[src/rtl/pipe_hazard_ctrl_pkg.sv]
// Shared defaults and helpers for the pipeline hazard controller.
// Forwarding is selected at build time with the PIPE_FWD_EN macro.
package pipe_hazard_ctrl_pkg;

    localparam int XLEN_DEF    = 32;
    localparam int RA_W_DEF    = 5;
    localparam int FLUSH_CNT_W = 3;

    // Bits needed to hold values 0..max_val, never less than one.
    function automatic int cnt_width(input int max_val);
        return (max_val < 2) ? 1 : $clog2(max_val + 1);
    endfunction

endpackage

[src/rtl/pipe_hazard_ctrl_if.sv]
// Bundle between the pipeline stages (master) and the hazard controller (slave).
interface pipe_hazard_ctrl_if
    import pipe_hazard_ctrl_pkg::*;
#(
    parameter int XLEN = XLEN_DEF,
    parameter int RA_W = RA_W_DEF
);
    logic [XLEN-1:0] pc_o;
    logic            fetch_valid_o;
    logic            redirect_i;
    logic [XLEN-1:0] redirect_pc_i;
    logic [RA_W-1:0] dec_rs1_i;
    logic [RA_W-1:0] dec_rs2_i;
    logic            dec_use1_i;
    logic            dec_use2_i;
    logic            ex_valid_i;
    logic            ex_we_i;
    logic            ex_load_i;
    logic [RA_W-1:0] ex_rd_i;
    logic            wb_valid_i;
    logic            wb_we_i;
    logic [RA_W-1:0] wb_rd_i;
    logic [XLEN-1:0] wb_data_i;
    logic [XLEN-1:0] rs1_raw_i;
    logic [XLEN-1:0] rs2_raw_i;
    logic [XLEN-1:0] rs1_o;
    logic [XLEN-1:0] rs2_o;
    logic            stall_o;
    logic            bubble_o;

    modport master (
        input  pc_o, fetch_valid_o, rs1_o, rs2_o, stall_o, bubble_o,
        output redirect_i, redirect_pc_i, dec_rs1_i, dec_rs2_i, dec_use1_i, dec_use2_i,
               ex_valid_i, ex_we_i, ex_load_i, ex_rd_i, wb_valid_i, wb_we_i, wb_rd_i,
               wb_data_i, rs1_raw_i, rs2_raw_i
    );

    modport slave (
        output pc_o, fetch_valid_o, rs1_o, rs2_o, stall_o, bubble_o,
        input  redirect_i, redirect_pc_i, dec_rs1_i, dec_rs2_i, dec_use1_i, dec_use2_i,
               ex_valid_i, ex_we_i, ex_load_i, ex_rd_i, wb_valid_i, wb_we_i, wb_rd_i,
               wb_data_i, rs1_raw_i, rs2_raw_i
    );

endinterface

[src/rtl/pipe_hazard_ctrl_fwd_sel.sv]
// One operand's priority match: live write-back port, then history entry 0 upward, else raw.
module pipe_hazard_ctrl_fwd_sel
    import pipe_hazard_ctrl_pkg::*;
#(
    parameter int XLEN      = XLEN_DEF,
    parameter int RA_W      = RA_W_DEF,
    parameter int FWD_DEPTH = 2
) (
    input  logic [RA_W-1:0]                 rs_i,
    input  logic                            wb_v_i,
    input  logic [RA_W-1:0]                 wb_rd_i,
    input  logic [XLEN-1:0]                 wb_data_i,
    input  logic [FWD_DEPTH-1:0]            hist_v_i,
    input  logic [FWD_DEPTH-1:0][RA_W-1:0]  hist_rd_i,
    input  logic [FWD_DEPTH-1:0][XLEN-1:0]  hist_data_i,
    input  logic [XLEN-1:0]                 raw_i,
    output logic                            hit_o,
    output logic [XLEN-1:0]                 data_o
);

    // Oldest entry is visited first so younger matches overwrite it; x0 never matches.
    always_comb begin
        hit_o  = 1'b0;
        data_o = raw_i;
        if (rs_i != '0) begin
            for (int i = FWD_DEPTH - 1; i >= 0; i--) begin
                if (hist_v_i[i] && (hist_rd_i[i] == rs_i)) begin
                    hit_o  = 1'b1;
                    data_o = hist_data_i[i];
                end
            end
            if (wb_v_i && (wb_rd_i == rs_i)) begin
                hit_o  = 1'b1;
                data_o = wb_data_i;
            end
        end
    end

endmodule

[src/rtl/pipe_hazard_ctrl.sv]
// Pipeline control: fetch PC, redirect flush, load-use stall and write-back forwarding.
// Define PIPE_FWD_EN for forwarding; without it every pending RAW dependency stalls instead.
module pipe_hazard_ctrl
    import pipe_hazard_ctrl_pkg::*;
#(
    parameter int              XLEN        = XLEN_DEF,
    parameter int              RA_W        = RA_W_DEF,
    parameter logic [XLEN-1:0] START_ADDR  = '0,
    parameter int              FWD_DEPTH   = 2,
    parameter int              FLUSH_SLOTS = 2,
    parameter int              LOAD_LAT    = 1
) (
    input logic              p_clk,
    input logic              rst_n,
    pipe_hazard_ctrl_if.slave bus
);

    localparam int SC_W = cnt_width(LOAD_LAT - 1);

    logic [XLEN-1:0]                pc_q, pc_d;
    logic [FLUSH_CNT_W-1:0]         flush_cnt_q, flush_cnt_d;
    logic [SC_W-1:0]                stall_cnt_q, stall_cnt_d;
    logic [FWD_DEPTH-1:0]           hist_v_q, hist_v_d;
    logic [FWD_DEPTH-1:0][RA_W-1:0] hist_rd_q, hist_rd_d;
    logic [FWD_DEPTH-1:0][XLEN-1:0] hist_data_q, hist_data_d;

    logic            wb_wr, load_hit, raw_hit, dep_stall, stall, bubble;
    logic            rs1_hist_hit, rs2_hist_hit;
    logic [XLEN-1:0] rs1_fwd, rs2_fwd;

    assign wb_wr    = bus.wb_valid_i & bus.wb_we_i;
    assign load_hit = bus.ex_valid_i & bus.ex_load_i & bus.ex_we_i & (bus.ex_rd_i != '0) &
                      ((bus.dec_use1_i & (bus.ex_rd_i == bus.dec_rs1_i)) |
                       (bus.dec_use2_i & (bus.ex_rd_i == bus.dec_rs2_i)));

    pipe_hazard_ctrl_fwd_sel #(.XLEN(XLEN), .RA_W(RA_W), .FWD_DEPTH(FWD_DEPTH)) u_fwd_rs1 (
        .rs_i(bus.dec_rs1_i), .wb_v_i(wb_wr), .wb_rd_i(bus.wb_rd_i), .wb_data_i(bus.wb_data_i),
        .hist_v_i(hist_v_q), .hist_rd_i(hist_rd_q), .hist_data_i(hist_data_q),
        .raw_i(bus.rs1_raw_i), .hit_o(rs1_hist_hit), .data_o(rs1_fwd)
    );

    pipe_hazard_ctrl_fwd_sel #(.XLEN(XLEN), .RA_W(RA_W), .FWD_DEPTH(FWD_DEPTH)) u_fwd_rs2 (
        .rs_i(bus.dec_rs2_i), .wb_v_i(wb_wr), .wb_rd_i(bus.wb_rd_i), .wb_data_i(bus.wb_data_i),
        .hist_v_i(hist_v_q), .hist_rd_i(hist_rd_q), .hist_data_i(hist_data_q),
        .raw_i(bus.rs2_raw_i), .hit_o(rs2_hist_hit), .data_o(rs2_fwd)
    );

`ifdef PIPE_FWD_EN
    logic unused_fwd_hits;
    assign unused_fwd_hits = rs1_hist_hit | rs2_hist_hit;
    assign raw_hit   = 1'b0;
    assign bus.rs1_o = rs1_fwd;
    assign bus.rs2_o = rs2_fwd;
`else
    logic ex_wr, unused_fwd_data;
    assign ex_wr   = bus.ex_valid_i & bus.ex_we_i;
    assign raw_hit = (bus.dec_use1_i & (bus.dec_rs1_i != '0) &
                      (rs1_hist_hit | (ex_wr & (bus.ex_rd_i == bus.dec_rs1_i)))) |
                     (bus.dec_use2_i & (bus.dec_rs2_i != '0) &
                      (rs2_hist_hit | (ex_wr & (bus.ex_rd_i == bus.dec_rs2_i))));
    assign unused_fwd_data = ^{rs1_fwd, rs2_fwd};
    assign bus.rs1_o = bus.rs1_raw_i;
    assign bus.rs2_o = bus.rs2_raw_i;
`endif

    // A redirect kills the stalled instruction, so it drops the stall but still bubbles execute.
    always_comb begin
        dep_stall = load_hit | raw_hit | (stall_cnt_q != '0);
        stall     = bus.redirect_i ? 1'b0 : dep_stall;
        bubble    = bus.redirect_i ? 1'b1 : dep_stall;

        pc_d = pc_q + XLEN'(4);
        if (bus.redirect_i) begin
            pc_d = {bus.redirect_pc_i[XLEN-1:2], 2'b00};
        end else if (stall) begin
            pc_d = pc_q;
        end

        flush_cnt_d = flush_cnt_q;
        if (bus.redirect_i) begin
            flush_cnt_d = FLUSH_CNT_W'(FLUSH_SLOTS);
        end else if (flush_cnt_q != '0) begin
            flush_cnt_d = flush_cnt_q - FLUSH_CNT_W'(1);
        end

        stall_cnt_d = stall_cnt_q;
        if (bus.redirect_i) begin
            stall_cnt_d = '0;
        end else if (load_hit) begin
            stall_cnt_d = SC_W'(LOAD_LAT - 1);
        end else if (stall_cnt_q != '0) begin
            stall_cnt_d = stall_cnt_q - SC_W'(1);
        end

        hist_v_d       = hist_v_q;
        hist_rd_d      = hist_rd_q;
        hist_data_d    = hist_data_q;
        hist_v_d[0]    = wb_wr;
        hist_rd_d[0]   = bus.wb_rd_i;
        hist_data_d[0] = bus.wb_data_i;
        for (int i = 1; i < FWD_DEPTH; i++) begin
            hist_v_d[i]    = hist_v_q[i-1];
            hist_rd_d[i]   = hist_rd_q[i-1];
            hist_data_d[i] = hist_data_q[i-1];
        end
    end

    always_ff @(posedge p_clk or negedge rst_n) begin
        if (!rst_n) begin
            pc_q        <= START_ADDR;
            flush_cnt_q <= '0;
            stall_cnt_q <= '0;
            hist_v_q    <= '0;
            hist_rd_q   <= '0;
            hist_data_q <= '0;
        end else begin
            pc_q        <= pc_d;
            flush_cnt_q <= flush_cnt_d;
            stall_cnt_q <= stall_cnt_d;
            hist_v_q    <= hist_v_d;
            hist_rd_q   <= hist_rd_d;
            hist_data_q <= hist_data_d;
        end
    end

    assign bus.pc_o          = pc_q;
    assign bus.fetch_valid_o = (flush_cnt_q == '0);
    assign bus.stall_o       = stall;
    assign bus.bubble_o      = bubble;

endmodule

[src/flat_wrapper.sv]
// flat-port wrapper written by rule: the top's interface ports become plain ports
module pipe_hazard_ctrl_flat import pipe_hazard_ctrl_pkg::*;
#(
    parameter int              XLEN        = XLEN_DEF,
    parameter int              RA_W        = RA_W_DEF,
    parameter logic [XLEN-1:0] START_ADDR  = '0,
    parameter int              FWD_DEPTH   = 2,
    parameter int              FLUSH_SLOTS = 2,
    parameter int              LOAD_LAT    = 1
)
  (p_clk, rst_n, bus_pc_o, bus_fetch_valid_o, bus_rs1_o, bus_rs2_o, bus_stall_o, bus_bubble_o, bus_redirect_i, bus_redirect_pc_i, bus_dec_rs1_i, bus_dec_rs2_i, bus_dec_use1_i, bus_dec_use2_i, bus_ex_valid_i, bus_ex_we_i, bus_ex_load_i, bus_ex_rd_i, bus_wb_valid_i, bus_wb_we_i, bus_wb_rd_i, bus_wb_data_i, bus_rs1_raw_i, bus_rs2_raw_i);
  pipe_hazard_ctrl_if #(.XLEN(XLEN), .RA_W(RA_W)) bus_i ();
  input logic p_clk;
  input logic rst_n;
  output wire logic [$bits(bus_i.pc_o)-1:0] bus_pc_o;
  output wire logic [$bits(bus_i.fetch_valid_o)-1:0] bus_fetch_valid_o;
  output wire logic [$bits(bus_i.rs1_o)-1:0] bus_rs1_o;
  output wire logic [$bits(bus_i.rs2_o)-1:0] bus_rs2_o;
  output wire logic [$bits(bus_i.stall_o)-1:0] bus_stall_o;
  output wire logic [$bits(bus_i.bubble_o)-1:0] bus_bubble_o;
  input wire logic [$bits(bus_i.redirect_i)-1:0] bus_redirect_i;
  input wire logic [$bits(bus_i.redirect_pc_i)-1:0] bus_redirect_pc_i;
  input wire logic [$bits(bus_i.dec_rs1_i)-1:0] bus_dec_rs1_i;
  input wire logic [$bits(bus_i.dec_rs2_i)-1:0] bus_dec_rs2_i;
  input wire logic [$bits(bus_i.dec_use1_i)-1:0] bus_dec_use1_i;
  input wire logic [$bits(bus_i.dec_use2_i)-1:0] bus_dec_use2_i;
  input wire logic [$bits(bus_i.ex_valid_i)-1:0] bus_ex_valid_i;
  input wire logic [$bits(bus_i.ex_we_i)-1:0] bus_ex_we_i;
  input wire logic [$bits(bus_i.ex_load_i)-1:0] bus_ex_load_i;
  input wire logic [$bits(bus_i.ex_rd_i)-1:0] bus_ex_rd_i;
  input wire logic [$bits(bus_i.wb_valid_i)-1:0] bus_wb_valid_i;
  input wire logic [$bits(bus_i.wb_we_i)-1:0] bus_wb_we_i;
  input wire logic [$bits(bus_i.wb_rd_i)-1:0] bus_wb_rd_i;
  input wire logic [$bits(bus_i.wb_data_i)-1:0] bus_wb_data_i;
  input wire logic [$bits(bus_i.rs1_raw_i)-1:0] bus_rs1_raw_i;
  input wire logic [$bits(bus_i.rs2_raw_i)-1:0] bus_rs2_raw_i;
  assign bus_pc_o = bus_i.pc_o;
  assign bus_fetch_valid_o = bus_i.fetch_valid_o;
  assign bus_rs1_o = bus_i.rs1_o;
  assign bus_rs2_o = bus_i.rs2_o;
  assign bus_stall_o = bus_i.stall_o;
  assign bus_bubble_o = bus_i.bubble_o;
  assign bus_i.redirect_i = bus_redirect_i;
  assign bus_i.redirect_pc_i = bus_redirect_pc_i;
  assign bus_i.dec_rs1_i = bus_dec_rs1_i;
  assign bus_i.dec_rs2_i = bus_dec_rs2_i;
  assign bus_i.dec_use1_i = bus_dec_use1_i;
  assign bus_i.dec_use2_i = bus_dec_use2_i;
  assign bus_i.ex_valid_i = bus_ex_valid_i;
  assign bus_i.ex_we_i = bus_ex_we_i;
  assign bus_i.ex_load_i = bus_ex_load_i;
  assign bus_i.ex_rd_i = bus_ex_rd_i;
  assign bus_i.wb_valid_i = bus_wb_valid_i;
  assign bus_i.wb_we_i = bus_wb_we_i;
  assign bus_i.wb_rd_i = bus_wb_rd_i;
  assign bus_i.wb_data_i = bus_wb_data_i;
  assign bus_i.rs1_raw_i = bus_rs1_raw_i;
  assign bus_i.rs2_raw_i = bus_rs2_raw_i;
  pipe_hazard_ctrl #(.XLEN(XLEN), .RA_W(RA_W), .START_ADDR(START_ADDR), .FWD_DEPTH(FWD_DEPTH), .FLUSH_SLOTS(FLUSH_SLOTS), .LOAD_LAT(LOAD_LAT)) u_core (.p_clk(p_clk), .rst_n(rst_n), .bus(bus_i));
endmodule
[config.mk]
export PLATFORM = asap7
export DESIGN_NAME = pipe_hazard_ctrl_flat
export DESIGN_NICKNAME = d
export VERILOG_FILES = /design/src/rtl/pipe_hazard_ctrl_pkg.sv /design/src/rtl/pipe_hazard_ctrl_if.sv /design/src/rtl/pipe_hazard_ctrl_fwd_sel.sv /design/src/rtl/pipe_hazard_ctrl.sv /design/src/flat_wrapper.sv
export SDC_FILE = /design/constraint.sdc
export NUM_CORES = 1
export LEC_CHECK = 0
export ABC_AREA = 0
export BUFFER_PORTS_ARGS = -buffer_cell BUFx2_ASAP7_75t_R
export CAP_MARGIN = 40
export CORE_ASPECT_RATIO = 0.9
export CORE_MARGIN = 1.5
export CORE_UTILIZATION = 55
export CORNER = BC
export CTS_BUF_LIST = BUFx8_ASAP7_75t_R BUFx16f_ASAP7_75t_R
export CTS_CLUSTER_SIZE = 12
export DETAILED_ROUTE_END_ITERATION = 7
export GPL_ROUTABILITY_DRIVEN = 0
export PLACE_DENSITY = 0.79
export SYNTH_ARGS = -nofsm -noshare
export SYNTH_HDL_FRONTEND = slang
export SYNTH_HIERARCHICAL = 1
export SYNTH_MINIMUM_KEEP_SIZE = 0
export SYNTH_SLANG_ARGS = --single-unit
export TNS_END_PERCENT = 5
[constraint.sdc]
# times in ps, capacitances in fF
create_clock -name p_clk -period 430 [get_ports p_clk]
set_clock_uncertainty 15 [all_clocks]
set_input_delay 43 -clock p_clk [delete_from_list [all_inputs] [get_ports p_clk]]
set_output_delay 43 -clock p_clk [all_outputs]
set_load 10 [all_outputs]
==> results of run 1 <==
-- through the flow --
stage | total power (uW) | area [um^2] | hold slack [ps] | utilization [%]
floorplan | 336.6 | 57.65 | 11.10 | -
global placement | 318.8 | 60.01 | 20.25 | 61.76
detailed placement | 320.8 | 60.01 | 20.54 | 61.76
CTS | 433.1 | 61.45 | 1.907 | 63.25
global route | 444.8 | 61.45 | 1.493 | 63.25
finish | 431.1 | 61.45 | 1.709 | 63.25
-- how the worst max path moves through the flow --
stage,end,start,cells after the start
after floorplan,bus_stall_o,u_core/hist_rd_d[8],13
after global placement,u_core/bus.pc_o[23],bus_dec_rs1_i[3],12
after detailed placement,u_core/bus.pc_o[23],bus_dec_rs1_i[3],12
after CTS,bus_bubble_o,u_core/hist_rd_d[8],11
after global routing,bus_bubble_o,u_core/hist_rd_d[8],11
final,bus_bubble_o,u_core/hist_rd_d[8],11
-- critical path: cells and delay by family, from the launching register on --
kind                   cells  cell delay [ps]
buffers and inverters      3               49
flip-flops                 1               39
AO/OA/AOI/OAI              2               62
AND/OR/NAND/NOR            5               87
XOR/XNOR                   1               27
-- sequential cells by signal, summed over array words and instances (netlist names) --
register	count
u_core/bus.pc_o	30
u_core/flush_cnt_q	3
u_core/hist_rd_d	5
u_core/hist_rd_q	5
u_core/hist_v_q	2
-- per-layer routing --
metal	up-vias	share of wire, %	global-route usage, %
M7	-	0	0
M6	0	0.46	0.4484
M5	18	7.4	3.410
M4	141	8.9	2.142
M3	269	48	15.21
M2	2024	35	16.58
M1	1472	-	-
-- power by group --
part,switching (uW),internal [uW]
logic,96.0,67.2
registers,17.1,138
clock network,56.6,56.0
-- what timing repair did --
action,4_1_cts,5_1_grt
setup buffers,0,0
resized for setup,0,0
hold buffers,5,0
hold endpoints to repair,5,0
-- final cells by class --
class                           count  share of cell area [%]
Timing Repair Buffer               99                   11.91
Tap cell                           68                   3.227
Tie cell                           47                   3.345
Inverter                           70                   5.267
Sequential cell                    45                   27.76
Clock inverter                      3                  0.3321
Multi-Input combinational cell    237                   46.74
Clock buffer                        5                   1.423
==> impl_results.md, run 1 <==
* Most common cell after layout, fill and taps aside: BUFx2
* Reg2Reg Capture Point: u_core/bus.pc_o[23]
* Max Root-Sink Buffers at 2
* Post-DP HPWL at 857.7 um
* Hold path depth at 3
* Leakage at between 0.03 and 0.04 uW
* Drt pass-1 iters at 3
* Core area at about 97 um^2
* Most frequent cells in the layout: BUFx2 (96), INVx1 (64), DFFASRHQNx1 (45), TIEHIx1 (45), AND2x2 (31)
* Input/output buffers at 91
* Largest stage delay on the critical path at 39 ps
* Mapped Area at 55.68 um^2
* Avg Inst Size Synth at 0.1263 um^2
* CTS Sinks at 45
* Via count at 3,924
* Die ar. at 170.7 um^2
* Total track usage at between 7 and 8%
* Share of cells above drive strength 1 at 49.01%
* Initial Util at between 50 and 60%
* Ant diodes at 0
* M2 wire length at 381 um
* Setup TNS at 0 ps
* Critical path class: register to primary output
* Drt drc at 0
* Final Hold Viols at 0
* Clock Latency Late Sink at 37 ps
* DP Worst Slack at 91.10 ps
* Final setup margin at 65.67 ps
* Row count at 34
* Crit-path max FO at 16
* WL/cell at 1.906 um
* Routed vias/inst at 6.836
* RSZ-0062 raised after global routing: no
* Multi-input gate area at between 20 and 30 um^2
* WP data arrival at 306 ps
* Grt ovf at 0
* DR WL M3 at 529 um
* Worst EP required at between 300 and 400 ps
* Worst vdd ir at 0.003031 V
* R2R depth at 12
* Post-Syn Instances at 441
* # setup viols final at 0
* Reg2Reg Setup Slack at 91 ps
* Reg area at 17.06 um^2
* Hold Path End: u_core/bus.pc_o[24]
* TritonCTS clock tree: built
* Period utilization at 84.73%
* First-pass GRT wire length at 1753 um
* CP Capture Type: primary output
* Crit path cell chain: INVx1, XNOR2x2, AND2x2, AND4x1, OR3x1, NAND2x1, INVx1, OA211x2, AO22x2, OR2x2, BUFx2
* RR Startpoint: u_core/hist_rd_d[8]
* Slowest stage cell, crit path: DFFASRHQNx1
* Slew HR at 52.78%
* Launching element type of the critical path: register
* Min-Delay Path Class: input pin to register
* Yosys warns at 35
* Slew @ Worst Pin at 151.1 ps
* Die width at 13.61 um
* Max cap viols at 0
* Total Nets Final at 663
* Peak Freq at 2.745 GHz
* Routed wl M4 at roughly 97 um
* Cell Pwr Density at 7015 nW/um^2
* Placed cell count at 561
* Height of the die at 12.55 um
* Worst-path clk slew at 14 ps
* CP dominant cell by count: INVx1
* Pins over their slew limit at 0
* Area grow syn2layout at 10.37%
* Status: finished clean
* IO Pins at 257
* Routed Antenna Nets at 0
* H-Tree Level Count at 2
* Inserted Clock Buffers at 5
* Final WL at between 1000 and 1500 um
* Initial DRC count at 80
* Filler Cells Inserted at about 520
* Fin cells at 574
* Vias in the first global route at 3,758
* Final worst path period need at 364.3 ps
* Clock Tree Root: BUFx8
* Hold path start: bus_redirect_pc_i[24]
* Largest net degree at the start of global routing at between 40 and 50
Note: power is estimated with default switching activity, not from simulation.
==> run 2, diff against run 1 <==
--- a/config.mk
+++ b/config.mk
@@ -5,7 +5,7 @@
 export SDC_FILE = /design/constraint.sdc
 export NUM_CORES = 1
 export LEC_CHECK = 0
-export ABC_AREA = 0
+export ABC_AREA = 1
 export BUFFER_PORTS_ARGS = -buffer_cell BUFx2_ASAP7_75t_R
 export CAP_MARGIN = 40
 export CORE_ASPECT_RATIO = 0.9
@@ -16,7 +16,7 @@
 export CTS_CLUSTER_SIZE = 12
 export DETAILED_ROUTE_END_ITERATION = 7
 export GPL_ROUTABILITY_DRIVEN = 0
-export PLACE_DENSITY = 0.79
+export PLACE_DENSITY = 0.77
 export SYNTH_ARGS = -nofsm -noshare
 export SYNTH_HDL_FRONTEND = slang
 export SYNTH_HIERARCHICAL = 1
==> constraint.sdc (replaced) <==
# times in ps, capacitances in fF
create_clock -name p_clk -period 365 [get_ports p_clk]
set_clock_uncertainty 15 [all_clocks]
set_input_delay 36.5 -clock p_clk [delete_from_list [all_inputs] [get_ports p_clk]]
set_output_delay 36.5 -clock p_clk [all_outputs]
set_load 10 [all_outputs]
==> run 2 against run 1 <==
  * Area after synthesis rose by 16%
  * Sequential power increased by 22%
  * Count of clock-buffer cells in the layout stayed put
  * Largest cell class unchanged
==> impl_results.md, run 2 <==
* Worst path top cell family by delay: buffers and inverters
* DR WL M3 at 573 um (+8.3%)
* CP Buf/Inv Count at 4 (+1)
* Launching element type of the critical path: register
* Height of the die at 13.29 um (+5.9%)
* Vias in the first global route at 4,168 (+11%)
* Core area at 113.8 um^2 (+17%)
* Critical path class: register to primary output
* Largest stage delay on the critical path at 39 ps (about the same)
* Crit path cell chain: INVx1, XOR2x2, NOR3x1, NAND2x2, NAND2x2, OAI21x1, INVx1, INVx1, OAI21x1, NAND2x1, AOI21x1, BUFx2
* Number of setup buffers added after CTS at 0 (unchanged)
* Routed wl M4 at 142 um (+46%)
* Most common cell after layout, fill and taps aside: BUFx2
* Cell Pwr Density at 8208 nW/um^2 (+17%)
* Yosys warns at 35 (unchanged)
* Via count at 4,266 (+8.7%)
* Share of cells above drive strength 1 at 38.01% (-11 points)
* WP data arrival at 247 ps (-59 ps)
* Max reg flops at 30 (unchanged)
* Clock Latency Late Sink at 37 ps (about the same)
* CP dominant cell by count: INVx1
* DP Worst Slack at 83.86 ps (-7.247 ps)
* Final Hold Viols at 0 (unchanged)
* Routed vias/inst at 6.210 (-9.2%)
* Post-DP HPWL at 1019 um (+19%)
* Total track usage at 8.251% (+0.55 points)
* Row count at 37 (+8.8%)
* Placed cell count at 667 (+19%)
* Period utilization at 81.85%
* Status: finished clean
* Initial DRC count at 56 (-30%)
* Worst vdd ir at 0.002667 V (-12%)
* RSZ-0062 raised after global routing: no
* Input/output buffers at 91 (unchanged)
* Most frequent cells in the layout: BUFx2 (103), INVx1 (72), NAND2x1 (69)
* Fin cells at 687 (+20%)
* Pins over their slew limit at 0 (unchanged)
* Mapped Area at 64.71 um^2 (+16%)
* Crit-path max FO at 3 (-13)
* Worst EP required at 314 ps (-58 ps)
* M3 usage at 15.82% (+0.61 points)
* First-pass GRT wire length at 2055 um (+17%)
* Largest net degree at the start of global routing at 46 (unchanged)
* Worst-path clk slew at 13 ps (about the same)
* Slew @ Worst Pin at 167.8 ps (+16.71 ps)
* WL/cell at 1.847 um (-3.1%)
* Inserted Clock Buffers at 5 (unchanged)
* Peak Freq at approximately 3.3 GHz
* Hold_buf cts at 12 (+7)
* Drt drc at 0 (unchanged)
* Multi-input gate area at 38.04 um^2 (+32%)
* Initial Util at 56.85% (-0.46 points)
* Min-Delay Path Class: input pin to register
* Routed Antenna Nets at 0 (unchanged)
* Setup TNS at 0 ps (unchanged)
* Layout Cell Area excl Fill at 71.43 um^2 (+16%)
* Avg Inst Size Synth at 0.1212 um^2 (-4.0%)
* M2 wire length at 455 um (+19%)
* Final setup margin at 66.25 ps (+0.5817 ps)
* Die width at 14.43 um (+6.1%)
* Die ar. at 191.8 um^2 (+12%)
* Total Nets Final at 770 (+16%)
* IO Pins at 257 (unchanged)
* GR M4 Demand/Resource at 3.633% (+1.5 points)
* # setup viols final at 0 (unchanged)
* Power consumption at 586.2 uW (+36%)
* Final worst path period need at 298.7 ps
* Post-Syn Instances at 534 (+21%)
* Area grow syn2layout at 10.39% (about the same)
* M2 Track Usage GR at 17.37% (+0.79 points)
* Final WL at 1269 um (+16%)
* Max Root-Sink Buffers at 2 (unchanged)
* Clock Tree Root: BUFx8
* Drt pass-1 iters at 4 (+1)
* Reg area at 17.06 um^2 (unchanged)
* Ant diodes at 0 (unchanged)
* Slowest stage cell, crit path: DFFASRHQNx1
* Area after DPL at 69.52 um^2 (+16%)
* Filler Cells Inserted at 615 (+18%)
* H-Tree Level Count at 2 (unchanged)
* Cts repair resizes at 0 (unchanged)
* Max cap viols at 0 (unchanged)
* CTS Sinks at 45 (unchanged)
* Slew HR at 47.56% (-5.2 points)
* Leakage at 0.03955 uW (+22%)
* TritonCTS clock tree: built
* CP Capture Type: primary output
* Grt ovf at 0 (unchanged)
* GR peak layer: M2
run 2: metrics by stage:
step                util (%)  hold slack, ps
global route           62.75           4.594
finish                 62.75           5.593
floorplan                  -           4.597
CTS                    62.75           4.696
global placement       61.07           20.26
detailed placement     61.07           20.61
run 2: path summary, 6_finish.rpt:
path / to / start / slack (ps) / cells after the start
min in group asynchronous: u_core/bus.pc_o[15] / rst_n / 10 / 1
max in group asynchronous: u_core/hist_rd_d[5] / rst_n / 289 / 1
max: bus_stall_o / u_core/hist_rd_d[5] / 66 / 12
min: u_core/bus.pc_o[31] / bus_redirect_pc_i[31] / 6 / 4
max reg2reg: u_core/bus.pc_o[23] / u_core/hist_rd_d[5] / 83 / 14
min reg2reg: u_core/hist_v_q[1] / u_core/hist_v_q[0] / 21 / 1
run 2: area by class of cell:
type / count / area share, %
Multi-Input combinational cell: 333 / 53.26
Sequential cell: 45 / 23.88
Timing Repair Buffer: 107 / 11.00
Inverter: 73 / 4.511
Tap cell: 74 / 3.021
Tie cell: 47 / 2.878
Clock buffer: 5 / 1.225
Clock inverter: 3 / 0.2245
run 2: worst reg2reg max path, stage delays in order, from the launching register on:
cell	delay [ps]
DFFASRHQNx1	39
INVx1	15
XOR2x2	29
NOR3x1	13
NAND2x2	14
NAND2x2	7
OAI21x1	9
INVx1	6
INVx1	11
OAI21x1	11
NAND2x1	10
AOI21x1	12
BUFx3	39
NAND2x1	35
OAI21x1	11
run 2: layer usage:
| metal | share of wire (%) | vias up |
|---|---|---|
| M1 | - | 1666 |
| M2 | 36 | 2194 |
| M3 | 45 | 230 |
| M4 | 11 | 136 |
| M5 | 7.1 | 40 |
| M6 | 0.47 | 0 |
| M7 | 0 | - |
run 2: power by group:
| part | leakage (uW) | total (uW) | internal (uW) | switching, uW |
|---|---|---|---|---|
| combinational | 0.0335 | 267 | 103 | 164 |
| clock | 0.000843 | 130 | 64.6 | 65.6 |
| sequential | 0.00522 | 189 | 167 | 21.5 |
| total | 0.0396 | 586 | 335 | 252 |
==> run 3, diff against run 2 <==
--- a/config.mk
+++ b/config.mk
@@ -10,13 +10,13 @@
 export CAP_MARGIN = 40
 export CORE_ASPECT_RATIO = 0.9
 export CORE_MARGIN = 1.5
-export CORE_UTILIZATION = 55
+export CORE_UTILIZATION = 52
 export CORNER = BC
 export CTS_BUF_LIST = BUFx8_ASAP7_75t_R BUFx16f_ASAP7_75t_R
 export CTS_CLUSTER_SIZE = 12
 export DETAILED_ROUTE_END_ITERATION = 7
 export GPL_ROUTABILITY_DRIVEN = 0
-export PLACE_DENSITY = 0.77
+export PLACE_DENSITY = 0.76
 export SYNTH_ARGS = -nofsm -noshare
 export SYNTH_HDL_FRONTEND = slang
 export SYNTH_HIERARCHICAL = 1
==> constraint.sdc (replaced) <==
# times in ps, capacitances in fF
create_clock -name p_clk -period 250 [get_ports p_clk]
set_clock_uncertainty 15 [all_clocks]
set_input_delay 25 -clock p_clk [delete_from_list [all_inputs] [get_ports p_clk]]
set_output_delay 25 -clock p_clk [all_outputs]
set_load 10 [all_outputs]
==> run 3 against run 2 <==
  * The flow now finishes with violations (negative hold slack, negative setup slack)
  * Register-to-register slack got worse by 90 ps
  * Total power rose by 51%
  * Combinational power rose by 58%
  * Sequential share of layout area fell by 1.5 points
  * Via count rose by 4.5%
  * Count of clock-buffer cells in the layout did not move
  * Sequential power rose by 43%
  * Final cell count rose by 7.0%
  * Largest power group unchanged
==> impl_results.md, run 3 (synthesized netlist as in run 2, its figures left out) <==
* Max reg flops at 30 (unchanged)
* Critical path class: register to primary output
* Initial DRC count at 78 (+39%)
* Most frequent cells in the layout: BUFx2 (128), NAND2x1 (67), INVx1 (63)
* Grt ovf at 0 (unchanged)
* Drt pass-1 iters at 3 (-1)
* Largest stage delay on the critical path at 43 ps (+5 ps)
* Hold slack at -1.671 ps (-7.264 ps)
* Drt drc at 0 (unchanged)
* Reg2Reg Setup Slack at -7 ps (-90 ps)
* Clock Latency Late Sink at 38 ps (about the same)
* CP Buf/Inv Count at 4 (unchanged)
* TritonCTS clock tree: built
* Reg2Reg Capture Point: u_core/bus.pc_o[20]
* Initial Util at 53.82% (-3.0 points)
* Peak Freq at 3.685 GHz
* Routed Antenna Nets at 0 (unchanged)
* Final WL at 1251 um (-1.4%)
* Core area at 120.2 um^2 (+5.6%)
* R2R depth at 15 (+1)
* Clock Tree Root: BUFx8
* Inserted Clock Buffers at 5 (unchanged)
* Height of the die at 13.58 um (+2.2%)
* Max cap viols at 0 (unchanged)
* Status: finished, violations left
* Worst vdd ir at 0.003179 V (+19%)
* Largest net degree at the start of global routing at 46 (unchanged)
* Worst-path clk slew at 14 ps (about the same)
* Crit-path max FO at 3 (unchanged)
* Cell Pwr Density at 11,620 nW/um^2 (+42%)
* Failing checks: negative hold slack, negative setup slack
* RR Startpoint: u_core/hist_rd_d[9]
* Crit path cell chain: INVx2, XOR2x2, NOR3x1, NAND2x2, NAND2x2, OAI21x1, INVx1, INVx2, OAI21x1, NAND2x1, AOI21x1, BUFx6f
* CTS Sinks at 45 (unchanged)
* Final Hold Viols at 3 (+3)
* Leakage at 0.04412 uW (+12%)
* Most common cell after layout, fill and taps aside: BUFx2
* Total Nets Final at 816 (+6.0%)
* Die width at 14.76 um (+2.3%)
* WL/cell at 1.702 um (-7.9%)
* Final setup margin at -21.39 ps (-87.64 ps)
* IO Pins at 257 (unchanged)
* Via count at 4,459 (+4.5%)
* H-Tree Level Count at 2 (unchanged)
* RSZ-0062 raised after global routing: yes
* Area grow syn2layout at 17.76%
* Slew HR at 50.64% (+3.1 points)
* Row count at 38 (+2.7%)
* Period utilization at 108.6%
* Pins over their slew limit at 0 (unchanged)
* Worst path top cell family by delay: buffers and inverters
* Die ar. at 200.4 um^2 (+4.5%)
* First-pass GRT wire length at 2063 um (+0.39%)
* Slew @ Worst Pin at 157.9 ps (-9.863 ps)
* CP Capture Type: primary output
* Util after Layout at 63.38% (+0.62 points)
* Min-Delay Path Class: input pin to asynchronous set/reset pin
* WP data arrival at 231 ps (-16 ps)
* Vias in the first global route at 4,506 (+8.1%)
* Post-DP HPWL at 1013 um (-0.59%)
* Total track usage at 7.899% (-0.35 points)
* Worst EP required at 210 ps (-104 ps)
* Routed vias/inst at 6.067 (-2.3%)
* Final worst path period need at between 200 and 300 ps
* Slowest stage cell, crit path: DFFASRHQNx1
* Share of cells above drive strength 1 at 44.01% (+6.0 points)
* # setup viols final at 28 (+28)
* Max Root-Sink Buffers at 2 (unchanged)
* Input/output buffers at 91 (unchanged)
* Launching element type of the critical path: register
* Ant diodes at 0 (unchanged)
## run 3: cell count changes in the layout (fill, tap and decap cells not counted), sizes merged
cell | before | now
BUF | 112 | 158
## run 3: worst max path at each step
stage | from | endpoint | slack, ps | cells past startpoint
after floorplan | u_core/hist_rd_q[5] | u_core/bus.pc_o[2] | 0.06 | 14
after global placement | u_core/hist_rd_d[5] | u_core/bus.pc_o[20] | -0.5 | 14
after detailed placement | u_core/hist_rd_d[5] | u_core/bus.pc_o[20] | -3 | 14
after CTS | u_core/hist_rd_d[9] | bus_bubble_o | -22 | 12
after global routing | u_core/hist_rd_d[9] | bus_stall_o | -31 | 12
final | u_core/hist_rd_d[9] | bus_stall_o | -21 | 12
## run 3: repair_timing
action / 4_1_cts / 5_1_grt
hold buffers: 39 / 0
setup endpoints to repair: 15 / 32
pin swaps: 11 / 8
setup buffers: 3 / 1
resized for setup: 15 / 5
hold endpoints to repair: 26 / 0
## run 3: area by class of cell
type / count / area (um^2)
well taps: 76 / 2.216
inverters: 73 / 3.353
clock buffers: 5 / 0.8748
repair buffers: 153 / 12.28
flip-flops and latches: 45 / 17.06
clock inverters: 3 / 0.2041
fillers: 602 / 44.03
multi-input cells: 333 / 38.16
tie cells: 47 / 2.056
## run 3: report_power, final
part	leakage [uW]	internal, uW	switching [uW]
sequential	0.00522	244	25.8
combinational	0.0380	171	252
clock	0.000892	96.2	97.0
## run 3: metal layers
layer	up-vias	GRT usage, %	wire (um)
M1	1758	-	-
M3	222	15.87	589
M6	0	0.7179	7
M5	36	2.544	68
M2	2327	16.83	463
M4	116	2.903	122
M7	-	0	0
## run 3: through the flow
| step | TNS (ps) | area, um^2 | total power [uW] | cells | setup WS, ps |
|---|---|---|---|---|---|
| global route | -377.4 | 76.20 | 914.4 | 735 | -31.01 |
| CTS | -54.43 | 75.64 | 887.2 | 734 | -22.32 |
| global placement | -0.8909 | 71.15 | 674.3 | 684 | -0.5208 |
| detailed placement | -8.534 | 71.15 | 679.0 | 684 | -3.267 |
| floorplan | 0 | 66.76 | 685.4 | 579 | 0.05514 |
| finish | -108.2 | 76.20 | 885.8 | 735 | -21.39 |
